File: config.mk
export PLATFORM = ihp-sg13g2
export DESIGN_NAME = fetch_stage
export DESIGN_NICKNAME = d
export VERILOG_FILES = /design/src/rtl/fetch_pkg.sv /design/src/rtl/fetch_stage.sv
export SDC_FILE = /design/constraint.sdc
export NUM_CORES = 1
export LEC_CHECK = 0
export ABC_CLOCK_PERIOD_IN_PS = 3800
export BUFFER_PORTS_ARGS = -buffer_cell sg13g2_buf_4
export CAP_MARGIN = 5
export CORE_UTILIZATION = 55
export DETAILED_ROUTE_END_ITERATION = 6
export PLACE_DENSITY = 0.83
export SLEW_MARGIN = 20
export SYNTH_ARGS = -nofsm -noshare
export SYNTH_HDL_FRONTEND = slang
export SYNTH_SLANG_ARGS = --single-unit
File: constraint.sdc
create_clock -name Clk -period 3.8 [get_ports Clk]
set_clock_uncertainty 0.05 [all_clocks]
set_input_delay 0.19 -clock Clk [delete_from_list [all_inputs] [get_ports Clk]]
set_output_delay 0.19 -clock Clk [all_outputs]
set_load 0.01 [all_outputs]
File: src/rtl/fetch_pkg.sv
// Shared fetch-stage types and constants, also consumed by the decode stage.
package fetch_pkg;

    localparam int ADDR_W = 10;
    localparam int DATA_W = 32;

    // An all-zero word marks the end of the program image.
    localparam logic [31:0] HALT_WORD = 32'h0000_0000;

    typedef enum logic {
        RUN,
        HALTED
    } fetch_state_t;

    typedef struct packed {
        logic [DATA_W-1:0] instr;
        logic [ADDR_W-1:0] pc;
        logic              valid;
    } ifid_t;

endpackage

File: src/rtl/fetch_stage.sv
// Instruction fetch in front of a 1-cycle registered instruction memory.
// Drives the IF/ID register and handles stall, redirect and halt-on-zero.
module fetch_stage #(
    parameter int                ADDR_W   = fetch_pkg::ADDR_W,
    parameter int                DATA_W   = fetch_pkg::DATA_W,
    parameter logic [ADDR_W-1:0] RESET_PC = '0,
    parameter int                CNT_W    = 16
) (
    input  logic              Clk,
    input  logic              Rst_n,
    output logic [ADDR_W-1:0] imem_addr,
    input  logic [DATA_W-1:0] imem_data,
    input  logic              stall,
    input  logic              redirect,
    input  logic [ADDR_W-1:0] redirect_pc,
    output logic [DATA_W-1:0] id_instr,
    output logic [ADDR_W-1:0] id_pc,
    output logic              id_valid,
    output logic              halted,
    output logic [CNT_W-1:0]  fetch_count
);
    import fetch_pkg::*;

    fetch_state_t      state_q, state_d;
    logic [ADDR_W-1:0] pc_q;
    logic [ADDR_W-1:0] rd_pc_q;
    logic              rd_v_q;
    logic              do_fetch;
    logic              halt_hit;

    // During a stall the memory re-reads the word already in flight so its
    // output stays put; redirect overrides both.
    assign imem_addr = redirect ? redirect_pc : (stall ? rd_pc_q : pc_q);
    assign halted    = (state_q == HALTED);

    always_ff @(posedge Clk) begin
        if (!Rst_n) state_q <= RUN;
        else        state_q <= state_d;
    end

    always_comb begin
        state_d  = state_q;
        do_fetch = 1'b0;
        halt_hit = 1'b0;
        if (redirect) begin
            state_d = RUN;
        end else if (state_q == RUN && !stall) begin
            do_fetch = 1'b1;
            if (rd_v_q && imem_data == DATA_W'(HALT_WORD)) begin
                halt_hit = 1'b1;
                state_d  = HALTED;
            end
        end
    end

    always_ff @(posedge Clk) begin
        if (!Rst_n) begin
            pc_q        <= RESET_PC;
            rd_pc_q     <= RESET_PC;
            rd_v_q      <= 1'b0;
            id_instr    <= '0;
            id_pc       <= '0;
            id_valid    <= 1'b0;
            fetch_count <= '0;
        end else if (redirect) begin
            rd_pc_q  <= redirect_pc;
            rd_v_q   <= 1'b1;
            pc_q     <= redirect_pc + 1'b1;
            id_valid <= 1'b0;
        end else if (do_fetch) begin
            rd_pc_q <= pc_q;
            rd_v_q  <= 1'b1;
            pc_q    <= pc_q + 1'b1;
            if (halt_hit) begin
                id_valid <= 1'b0;
            end else begin
                id_instr <= imem_data;
                id_pc    <= rd_pc_q;
                id_valid <= rd_v_q;
                if (rd_v_q && fetch_count != '1)
                    fetch_count <= fetch_count + 1'b1;
            end
        end else if (state_q == HALTED) begin
            id_valid <= 1'b0;
        end
    end

endmodule

# Yosys cells after proc, flatten, opt, wreduce, memory -nomap -nowiden
# Cells that the tools add are included.
# classes
addsub,3
multipliers,0
n_div,0
n_lt_le_gt_ge,0
n_eq_ne,1
shifts,0
n_mux,16
bitwise,4
reduce_logical,11
# op_table
cell,count
two-way mux 10 bit,6
logical NOT 32 bit,1
"adder 10 x 1 -> 10 bit, second input constant",2
"adder 16 x 1 -> 16 bit, second input constant",1
"inequality test 16 bit, second input constant",1
two-way mux 1 bit,10
inverter 1 bit,4
AND reduction 4 bit,1
nonzero test 2 bit,2
logical AND 1 bit,3
AND reduction 3 bit,1
AND reduction 2 bit,1
OR reduction 2 bit,1
logical NOT 1 bit,1
# word_totals
reg_bits,81
latchBits,0
mem_bits_rw,0
mem_bits_ro,0
inputBits,46
output_inout_bits,70
word_cells,43
n_memories,0

# Depth between registers and ports, before layout
# Gate-level depths: netlist of run 1.
# depth
depth_word,7
mapped_depth,10
ltp_nobuf,6

# Worst setup path before layout of run 1
# Ideal clock, no wire load.
# synth_path
path_kind,input-to-reg
start,input imem_data[0]
end,register id_instr[10]
setup_time_ns,0.126
arrival_time_ns,1.107
t_required_ns,3.624
path_slack_ns,2.517
cell_stages,9
n_path_buf,3
cell_sequence,nor4_1 nand4_1 nor4_2 nor2b_1 buf_4 buf_16 buf_16 nand2b_1 a21oi_1
# synth_via
elab_chain_len,7
# synth_rtl
element,line_no,text
"start, declared",fetch_stage.sv:12,"input logic [DATA_W-1:0] imem_data,"
logical NOT 32 bit,fetch_stage.sv:49,if (rd_v_q && imem_data == DATA_W'(HALT_WORD)) begin
logical AND 1 bit,fetch_stage.sv:49,
two-way mux 1 bit,fetch_stage.sv:49,
two-way mux 1 bit,fetch_stage.sv:47,end else if (state_q == RUN && !stall) begin
two-way mux 1 bit,fetch_stage.sv:45,if (redirect) begin
inverter 1 bit (no line),--,
AND reduction 3 bit (no line),--,
"end signal, assigned",fetch_stage.sv:77,id_instr <= imem_data;
"end, declared",fetch_stage.sv:16,"output logic [DATA_W-1:0] id_instr,"
# No other way between the ends.
# A chain may end at the register's enable or synchronous reset.

# Final worst setup path of run 1
# layout_path
start,input imem_data[0]
end,register id_instr[3]
# Same word-level chain as after synthesis.

==> results of run 1 <==
[worst paths after layout]
path,startpoint,end,slack (ns),cells past startpoint
worst max-delay path,imem_data[0],id_instr[3]$_SDFFE_PN0P_,1.53,13
worst max register to register,halted$_SDFFE_PP0P_,id_instr[3]$_SDFFE_PN0P_,1.92,9
worst min-delay path,redirect_pc[3],rd_pc_q[3]$_SDFFE_PN0P_,0.02,3
worst min register to register,id_pc[8]$_SDFFE_PN0P_,id_pc[8]$_SDFFE_PN0P_,0.26,2
[per-layer routing]
metal	GRT usage, %	vias to the layer above	part of all wire, %
Metal5	0	-	0
Metal4	0.248	0	3.9
Metal3	14.3	125	41
Metal2	26.7	1818	55
Metal1	-	2109	-
[Yosys cell counts]
| cell type | number |
|---|---|
| nor4_2 | 1 |
| nand2_1 | 66 |
| o21ai_1 | 25 |
| nor4_1 | 16 |
| nor3_1 | 14 |
| xor2_1 | 5 |
| dfrbpq_1 | 81 |
| a21o_1 | 1 |
| nand4_1 | 10 |
| nand2b_1 | 50 |
| nor2_2 | 1 |
| buf_1 | 17 |
| buf_8 | 1 |
| buf_4 | 10 |
| buf_2 | 3 |
| or2_1 | 4 |
| tiehi | 1 |
| xnor2_1 | 23 |
| and2_1 | 6 |
| inv_1 | 10 |
| mux2_1 | 19 |
| and4_1 | 1 |
| a21oi_1 | 60 |
| nand3_1 | 6 |
| buf_16 | 3 |
| nor2b_1 | 4 |
| nand3b_1 | 1 |
| a22oi_1 | 2 |
| or4_1 | 1 |
| nor2_1 | 35 |
[critical path, cell delays in order]
cell and delay, ns:
dlygate4sd3_1 0.37, buf_4 0.08, nor4_1 0.29, nand4_1 0.27, nor4_2 0.19, nor2b_1 0.14
buf_1 0.15, buf_1 0.13, buf_1 0.13, buf_1 0.12, buf_1 0.14, nand2b_1 0.12
a21oi_1 0.09
[where the power goes]
group / total, W / internal [W] / switching (W)
clock network: 0.000563 / 0.000329 / 0.000234
logic: 0.000207 / 0.000113 / 0.0000934
registers: 0.00121 / 0.00119 / 0.0000174
total: 0.00198 / 0.00164 / 0.000345
[state kept, by name, summed over array words and instances, names as in the netlist]
| name | count |
|---|---|
| rd_v_q | 1 |
| pc_q | 10 |
| rd_pc_q | 10 |
| id_valid | 1 |
| halted | 1 |
| fetch_count | 16 |
| id_instr | 32 |
| id_pc | 10 |
[stage by stage]
step / hold WS, ns / utilization (%) / setup WS [ns] / total power [W] / std cells
after detailed placement: 0.250 / 71.2 / 1.55 / 0.00140 / 677
after global routing: 0.00259 / 78.7 / 1.36 / 0.00205 / 744
after global placement: 0.245 / 71.2 / 1.61 / 0.00140 / 677
after CTS: 0.000476 / 78.2 / 1.50 / 0.00199 / 740
after floorplan: 0.229 / - / 2.52 / 0.00132 / 557
final: 0.0178 / 78.7 / 1.53 / 0.00198 / 744
[area by class of cell]
type,instances,area [sq um],area share (%)
clock inverter,15,81.6,0.741
multi-input combinational,351,3410,30.9
timing repair buffer,189,2520,22.9
sequential,81,3970,36.0
clock buffer,17,392,3.56
tie,81,588,5.34
inverter,10,54.4,0.494
[cell usage in the layout, fill, tap and decap left out]
cell,instances
buf_4,116
dfrbpq_1,81
tiehi,81
nand2_1,66
a21oi_1,60
nand2b_1,50
buf_1,39
nor2_1,35
dlygate4sd3_1,35
inv_1,25
o21ai_1,25
xnor2_1,23
mux2_1,19
nor4_1,16
buf_8,16
nor3_1,14
nand4_1,10
and2_1,6
nand3_1,6
xor2_1,5
nor2b_1,4
or2_1,4
a22oi_1,2
or4_1,1
nor2_2,1
nor4_2,1
and4_1,1
nand3b_1,1
a21o_1,1
[kinds of logic after synthesis]
kind of cell | after synthesis | synth area share [%]
simple gates | 216 | 23.5
flops | 81 | 50.3
compound gates | 88 | 10.2
xor+xnor | 28 | 5.15
mux | 19 | 4.37
buf+inv | 44 | 6.46
other cells | 1 | 0.0919
[what timing repair did]
item / CTS / global route
hold buffers: 31 / 4
hold endpoints to repair: 31 / 4
gates resized for setup: 0 / 0
==> out/metrics.csv, run 1 <==
stage,metric,value,unit
synth,synth_top_area_share,50.3,%
finish,syn_to_final_growth,39.6,%
detailed_routing,dr.pass1.iters,5,
pwr,power_density,180,nW/um^2
timing,period_needed,2.27,ns
finish,antennaDiodeCount,0,
setup_path,crit_required,3.95,ns
setup_path,criticalPathCategory,input pin to flip-flop,
clock_tree,path_clk_slew,0.03,ns
floorplan,ios,116,
timing,report.final.slew_viol_count,0,
clock_tree,cts-htree-levels,4,
synth,yosys_warnings,1,
global_routing,grt_pass1_vias,4041,
timing,setup_violations,0,
detailed_routing,wl_metal2,9.39,mm
floorplan,die_w,155,microns
detailed_routing,vias,4052,
timing,rsz0062_at_grt,no,
synth,syn_area,7890,sq um
detailed_routing,remaining_drc_errors,0,
global_routing,grtUsageTotal,9.95,%
place,io_buffers,115,
clock_tree,clk_path_buf_depth,2,
setup_path,cp_max_fo,8,
detailed_routing,via_per_inst,5.45,
pwr,power.leakage,273,nW
clock_tree,cts_tree,done,
global_routing,grt_max_degree,17,
timing,tns,0,ns
worst_hold_path,hp-class,input pin to flip-flop,
floorplan,start_util,56.4,%
timing,worstMarginPinSlew,0.380,ns
setup_path,start_kind,input pin,
clock_tree,insertion_delay,0.33,ns
setup_path,end_kind,flip-flop,
run_status,status,"finished, violations left",
global_routing,grt_overflow,0,
finish,post-route-cell-area,11000,sq um
synth,ys_ff_latch,81,
timing,fmax,0.441,GHz
synth,yosys.area.top_type,dfrbpq_1,
clock_tree,cts_buffers,17,
flow_run,drv_cap,0,
detailed_routing,avgRoutedWirePerCell,23.0,microns
synth,synth.avg_cell_area,16.6,sq um
pwr,vdd_ir_drop_max,5080,uV
floorplan,dieArea,24000,sq um
floorplan,num_rows,31,
floorplan,n_tap_cell,0,
detailed_routing,routed_wl,17.1,mm
floorplan,core_area,14000,sq um
finish,drive_gt1_share,18.0,%
run_status,violations,fanout limit,
synth,synthCells,477,
place,dp_hpwl,12.8,mm
place,gp_congestion,0.504,
finish,fin_nets,777,
detailed_routing,route.metal3.wl,7.08,mm
clock_tree,cts_setup_buffers,0,
clock_tree,root_buffer,buf_4,
detailed_routing,drtAntennaViolNets,0,
detailed_routing,dr_wl_metal4,662,microns
timing,slew_headroom,84.9,%
setup_path,arrival,2.42,ns
timing,drv_fanout,1,
timing,hold_violations,0,
synth,ys_seq_area_share,50.3,%
global_routing,grt_pass1_wl,27.1,mm
synth,post_synth_main_area_contributors,"dfrbpq_1 50%, a21oi_1 6.9%, nand2_1 6.1%, nand2b_1 5.7%, mux2_1 4.4%",
synth,synth_cell_type_count,30,
timing,min_period_over_period,59.6,%
global_routing,antenna_found_initial,0,
clock_tree,numClockSinks,81,
detailed_routing,initialDrtViolationCount,273,
floorplan,fp.dieH,155,microns
finish,fill_cells,571,
place,placed_area,9970,sq um
Power figures use the tool's default switching activity.
==> run 2: changes to the inputs <==
- ABC_CLOCK_PERIOD_IN_PS: 3800 -> 1900
- CORE_UTILIZATION: 55 -> 49
- PLACE_DENSITY: 0.83 -> 0.78
- clock period: 3.8 -> 1.9 ns (I/O delays scaled with it)
==> out/metrics.csv, run 2 (synthesis results as in run 1) <==
stage,metric,value,unit
floorplan,num_rows,33,
floorplan,dieArea,26200,sq um
detailed_routing,remaining_drc_errors,0,
setup_path,path_buf_inv,4,
timing,rsz0062_at_grt,no,
setup_path,cpPeakStageDelay,0.37,ns
finish,fin_nets,793,
setup_path,crit_family,simple AND/OR/NAND/NOR gates,
setup_path,reg2reg_slack,0.38,ns
clock_tree,numClockSinks,81,
finish,reg_top3,"id_instr: 32 flops, fetch_count: 16 flops",
floorplan,die_w,162,microns
detailed_routing,dr.pass1.iters,4,
finish,drive_gt1_share,18.2,%
global_routing,grt_pass1_wl,26.6,mm
floorplan,fp.dieH,162,microns
setup_path,end_kind,flip-flop,
timing,drv_fanout,1,
setup_path,crit_start,imem_data[8],
finish,fin_cells,760,
setup_path,reg2reg_to,fetch_count[10]$_SDFFE_PN0P_,
detailed_routing,vias,3956,
finish,multi_input_area,3420,sq um
setup_path,arrival,1.91,ns
setup_path,critical_path.cell_chain,"dlygate4sd3_1, buf_4, nor4_1, nand4_1, nor4_2, nor2b_1, buf_1, buf_1, nand2b_1, a21oi_1",
worst_hold_path,hp-class,input pin to flip-flop,
clock_tree,path_clk_slew,0.03,ns
finish,final_common_cell,buf_4,
clock_tree,cts_buffers,17,
detailed_routing,via_per_inst,5.21,
global_routing,grt_max_degree,17,
detailed_routing,route.metal3.wl,7.15,mm
finish,fill_cells,729,
timing,slew_headroom,86.7,%
setup_path,cp_max_fo,8,
finish,syn_to_final_growth,42.1,%
floorplan,core_area,15700,sq um
detailed_routing,drtAntennaViolNets,0,
timing,setup_violations,0,
setup_path,r2r-start,fetch_count[0]$_SDFFE_PN0P_,
clock_tree,root_buffer,buf_4,
detailed_routing,wl_metal2,9.28,mm
timing,fmax,0.570,GHz
detailed_routing,avgRoutedWirePerCell,22.3,microns
pwr,vdd_ir_drop_max,7750,uV
setup_path,crit_slowest_cell,dlygate4sd3_1,
finish,final_cell_mix,"117 x buf_4, 81 x dfrbpq_1, 81 x tiehi, 66 x nand2_1, 60 x a21oi_1",
clock_tree,insertion_delay,0.33,ns
floorplan,n_tap_cell,0,
place,dpl.cell_count,685,
floorplan,start_util,50.1,%
setup_path,cpMostUsedCell,buf_1,
clock_tree,clk_path_buf_depth,2,
timing,min_period_over_period,92.4,%
timing,hold_violations,0,
place,dp_hpwl,12.8,mm
finish,largest-register,id_instr,
worst_hold_path,hp-start,stall,
worst_hold_path,min_to,rd_pc_q[0]$_SDFFE_PN0P_,
place,gp_congestion,0.494,
flow_run,drv_cap,0,
clock_tree,cts_tree,done,
global_routing,antenna_found_initial,0,
finish,regArea,3970,sq um
timing,period_needed,1.76,ns
place,io_buffers,115,
setup_path,start_kind,input pin,
detailed_routing,routed_wl,17.0,mm
setup_path,crit_required,2.05,ns
run_status,status,"finished, violations left",
setup_path,criticalPathCategory,input pin to flip-flop,
detailed_routing,initialDrtViolationCount,168,
floorplan,ios,116,
pwr,power_density,355,nW/um^2
global_routing,grt_pass1_vias,4027,
timing,worstMarginPinSlew,0.334,ns
finish,antennaDiodeCount,0,
pwr,power.leakage,367,nW
worst_hold_path,min_path_cells,4,
finish,largest_register_ffs,32,
global_routing,grt_overflow,0,
global_routing,grtUsageTotal,8.82,%
run_status,violations,fanout limit,
setup_path,ff2ff_path_depth,6,
timing,report.final.slew_viol_count,0,
timing,tns,0,ns
detailed_routing,dr_wl_metal4,523,microns
clock_tree,cts-htree-levels,4,
run 2: worst max path at each step:
stage / to / slack, ns / cells after the start
CTS: id_pc[7]$_SDFFE_PN0P_ / 0.03 / 10
detailed placement: id_pc[7]$_SDFFE_PN0P_ / 0.08 / 9
global route: id_instr[0]$_SDFFE_PN0P_ / 0.008 / 11
global placement: id_instr[20]$_SDFFE_PN0P_ / 0.10 / 9
finish: id_instr[0]$_SDFFE_PN0P_ / 0.14 / 10
floorplan: fetch_count[13]$_SDFFE_PN0P_ / 0.64 / 7
run 2: layout make-up:
class / count / area share [%]
flip-flops and latches: 81 / 35.4
multi-input cells: 351 / 30.5
repair buffers: 205 / 24.2
tie cells: 81 / 5.24
clock buffers: 17 / 3.49
clock inverters: 15 / 0.728
inverters: 10 / 0.485
run 2: stage by stage:
stage / util (%) / power, W / area [sq um] / hold slack (ns) / worst slack [ns]
final: 71.2 / 0.00398 / 11200 / 0.0686 / 0.144
after global routing: 71.2 / 0.00411 / 11200 / 0.0648 / 0.00754
after CTS: 71.1 / 0.00400 / 11200 / 0.0563 / 0.0269
after detailed placement: 63.8 / 0.00281 / 10000 / 0.224 / 0.0813
after global placement: 63.8 / 0.00280 / 10000 / 0.218 / 0.103
after floorplan: - / 0.00265 / 8480 / 0.151 / 0.645
run 2: timing repair:
item                                    4_1_cts  5_1_grt
hold buffers                                 42        0
resized for setup                             0        1
endpoints found under the setup margin        0       29
hold endpoints to repair                     49        0
setup buffers                                 0        1
run 2: per-layer routing:
metal   global-route usage, %  part of all wire, %  vias to the layer above
Metal1                      -                    -                     2143
Metal2                   23.0                   55                     1745
Metal3                   12.9                   42                       68
Metal4                  0.571                  3.1                        0
Metal5                      0                    0                        -
run 2: power by group:
part | total [W] | switching (W) | internal [W]
logic | 0.000427 | 0.000189 | 0.000238
clock network | 0.00113 | 0.000472 | 0.000658
registers | 0.00242 | 0.0000334 | 0.00239
run 2: worst reg2reg max path, stage delays in order, from the launching register on:
cell	delay, ns
dfrbpq_1	0.24
nand4_1	0.25
nor2_1	0.14
nand4_1	0.30
nor4_1	0.24
xnor2_1	0.14
nor2_1	0.05
==> run 3: changes to the inputs <==
- CORE_UTILIZATION: 49 -> 45
- PLACE_DENSITY: 0.78 -> 0.72
==> out/metrics.csv, run 3 (synthesis results as in run 1) <==
stage,metric,value,unit
floorplan,num_rows,34,
finish,largest-register,id_instr,
clock_tree,numClockSinks,81,
setup_path,ff2ff_path_depth,6,
finish,antennaDiodeCount,0,
floorplan,ios,116,
detailed_routing,route.metal3.wl,7.73,mm
floorplan,n_tap_cell,0,
place,gp_congestion,0.534,
finish,drive_gt1_share,17.9,%
finish,fill_cells,848,
detailed_routing,via_per_inst,5.26,
detailed_routing,remaining_drc_errors,0,
detailed_routing,dr_wl_metal4,196,microns
clock_tree,cts_setup_buffers,0,
timing,fmax,0.582,GHz
finish,final_cell_mix,"116 x buf_4, 81 x dfrbpq_1, 81 x tiehi, 66 x nand2_1, 60 x a21oi_1",
setup_path,cpPeakStageDelay,0.36,ns
run_status,status,"finished, violations left",
detailed_routing,vias,4001,
global_routing,grt_pass1_wl,27.6,mm
global_routing,grt_max_degree,17,
pwr,finalPower,0.00398,W
timing,period_needed,1.72,ns
clock_tree,insertion_delay,0.34,ns
global_routing,grt_overflow,0,
clock_tree,cts-htree-levels,4,
detailed_routing,routed_wl,17.6,mm
detailed_routing,dr.pass1.iters,4,
setup_path,critical_path.cell_chain,"dlygate4sd3_1, buf_4, nor4_1, nand4_1, nor4_2, nor2b_1, buf_2, buf_1, nand2b_1, a21oi_1",
run_status,violations,fanout limit,
clock_tree,ctsHoldBuffers,42,
setup_path,end_kind,flip-flop,
timing,setup_violations,0,
detailed_routing,drtAntennaViolNets,0,
timing,worstMarginPinSlew,0.388,ns
worst_hold_path,hp-class,input pin to flip-flop,
clock_tree,clk_path_buf_depth,2,
timing,hold_violations,0,
worst_hold_path,min_path_cells,4,
floorplan,fp.dieH,167,microns
worst_hold_path,min_to,rd_pc_q[5]$_SDFFE_PN0P_,
setup_path,r2r-start,fetch_count[0]$_SDFFE_PN0P_,
timing,drv_fanout,1,
timing,rsz0062_at_grt,no,
setup_path,crit_start,imem_data[25],
floorplan,die_w,167,microns
setup_path,crit_slowest_cell,dlygate4sd3_1,
place,dp_hpwl,13.4,mm
flow_run,drv_cap,0,
setup_path,reg2reg_slack,0.35,ns
setup_path,criticalPathCategory,input pin to flip-flop,
floorplan,core_area,17000,sq um
finish,fin_nets,794,
floorplan,start_util,46.5,%
setup_path,crit_required,2.06,ns
pwr,power_density,355,nW/um^2
global_routing,grt_pass1_vias,4156,
finish,syn_to_final_growth,42.0,%
finish,final_common_cell,buf_4,
detailed_routing,initialDrtViolationCount,233,
detailed_routing,wl_metal2,9.67,mm
clock_tree,cts_buffers,17,
timing,tns,0,ns
floorplan,dieArea,28000,sq um
clock_tree,cts_tree,done,
timing,slew_headroom,84.5,%
detailed_routing,avgRoutedWirePerCell,23.1,microns
timing,report.final.slew_viol_count,0,
setup_path,arrival,1.87,ns
clock_tree,root_buffer,buf_4,
clock_tree,path_clk_slew,0.03,ns
worst_hold_path,hp-start,redirect_pc[5],
finish,reg_top3,"id_instr: 32 flops, fetch_count: 16 flops",
global_routing,antenna_found_initial,0,
pwr,vdd_ir_drop_max,5180,uV
finish,largest_register_ffs,32,
setup_path,cp_max_fo,8,
place,io_buffers,115,
setup_path,reg2reg_to,fetch_count[13]$_SDFFE_PN0P_,
timing,min_period_over_period,90.4,%
clock_tree,ctsResizeCount,0,
global_routing,grtUsageTotal,8.60,%
pwr,power.leakage,438,nW
setup_path,start_kind,input pin,
==> run 3: cell count changes in the layout (fill, tap and decap cells not counted) <==
| cell | change |
|---|---|
| buf_1 | +2 |
| nor4_1 | +1 |
| nor4_2 | -1 |
| buf_4 | -1 |
==> run 3: stage by stage <==
stage	instances	utilization (%)	setup slack, ns	cell area [sq um]	hold WS (ns)
2_1_floorplan	557	-	0.645	8480	0.151
3_3_place_gp	687	59.2	0.283	10000	0.218
3_5_place_dp	687	59.2	0.241	10000	0.221
4_1_cts	761	66.1	0.202	11200	0.0832
5_1_grt	761	66.1	0.0264	11200	0.104
6_report	761	66.1	0.183	11200	0.0993
==> run 3: final cells by class <==
class / instances / area (sq um) / area share (%)
Sequential cell: 81 / 3970 / 35.4
Multi-Input combinational cell: 351 / 3410 / 30.4
Timing Repair Buffer: 206 / 2710 / 24.2
Tie cell: 81 / 588 / 5.25
Clock buffer: 17 / 392 / 3.50
Clock inverter: 15 / 81.6 / 0.729
Inverter: 10 / 54.4 / 0.486
==> run 3: power by group <==
part | internal, W | switching [W] | total (W)
logic | 0.000238 | 0.000195 | 0.000433
clock network | 0.000659 | 0.000471 | 0.00113
registers | 0.00239 | 0.0000340 | 0.00242
==> run 3: critical path, delay by kind of cell <==
kind,cells,cell delay (ns)
buffers and inverters,4,0.73
AND/OR/NAND/NOR,5,0.94
AO/OA/AOI/OAI,1,0.10
==> run 3: worst max-delay path by stage <==
stage	end	slack (ns)
6_report	id_instr[24]$_SDFFE_PN0P_	0.18
5_1_grt	id_instr[11]$_SDFFE_PN0P_	0.03
4_1_cts	id_instr[11]$_SDFFE_PN0P_	0.20
3_5_place_dp	id_instr[11]$_SDFFE_PN0P_	0.24
3_3_place_gp	fetch_count[2]$_SDFFE_PN0P_	0.28
2_1_floorplan	fetch_count[13]$_SDFFE_PN0P_	0.64
==> run 3: per-layer routing <==
layer / vias to the layer above / global-route usage, % / share of wire, %
Metal2: 1798 / 22.2 / 55
Metal1: 2144 / - / -
Metal3: 55 / 13.2 / 44
Metal4: 4 / 0.0813 / 1.1
Metal5: - / 0 / 0.040
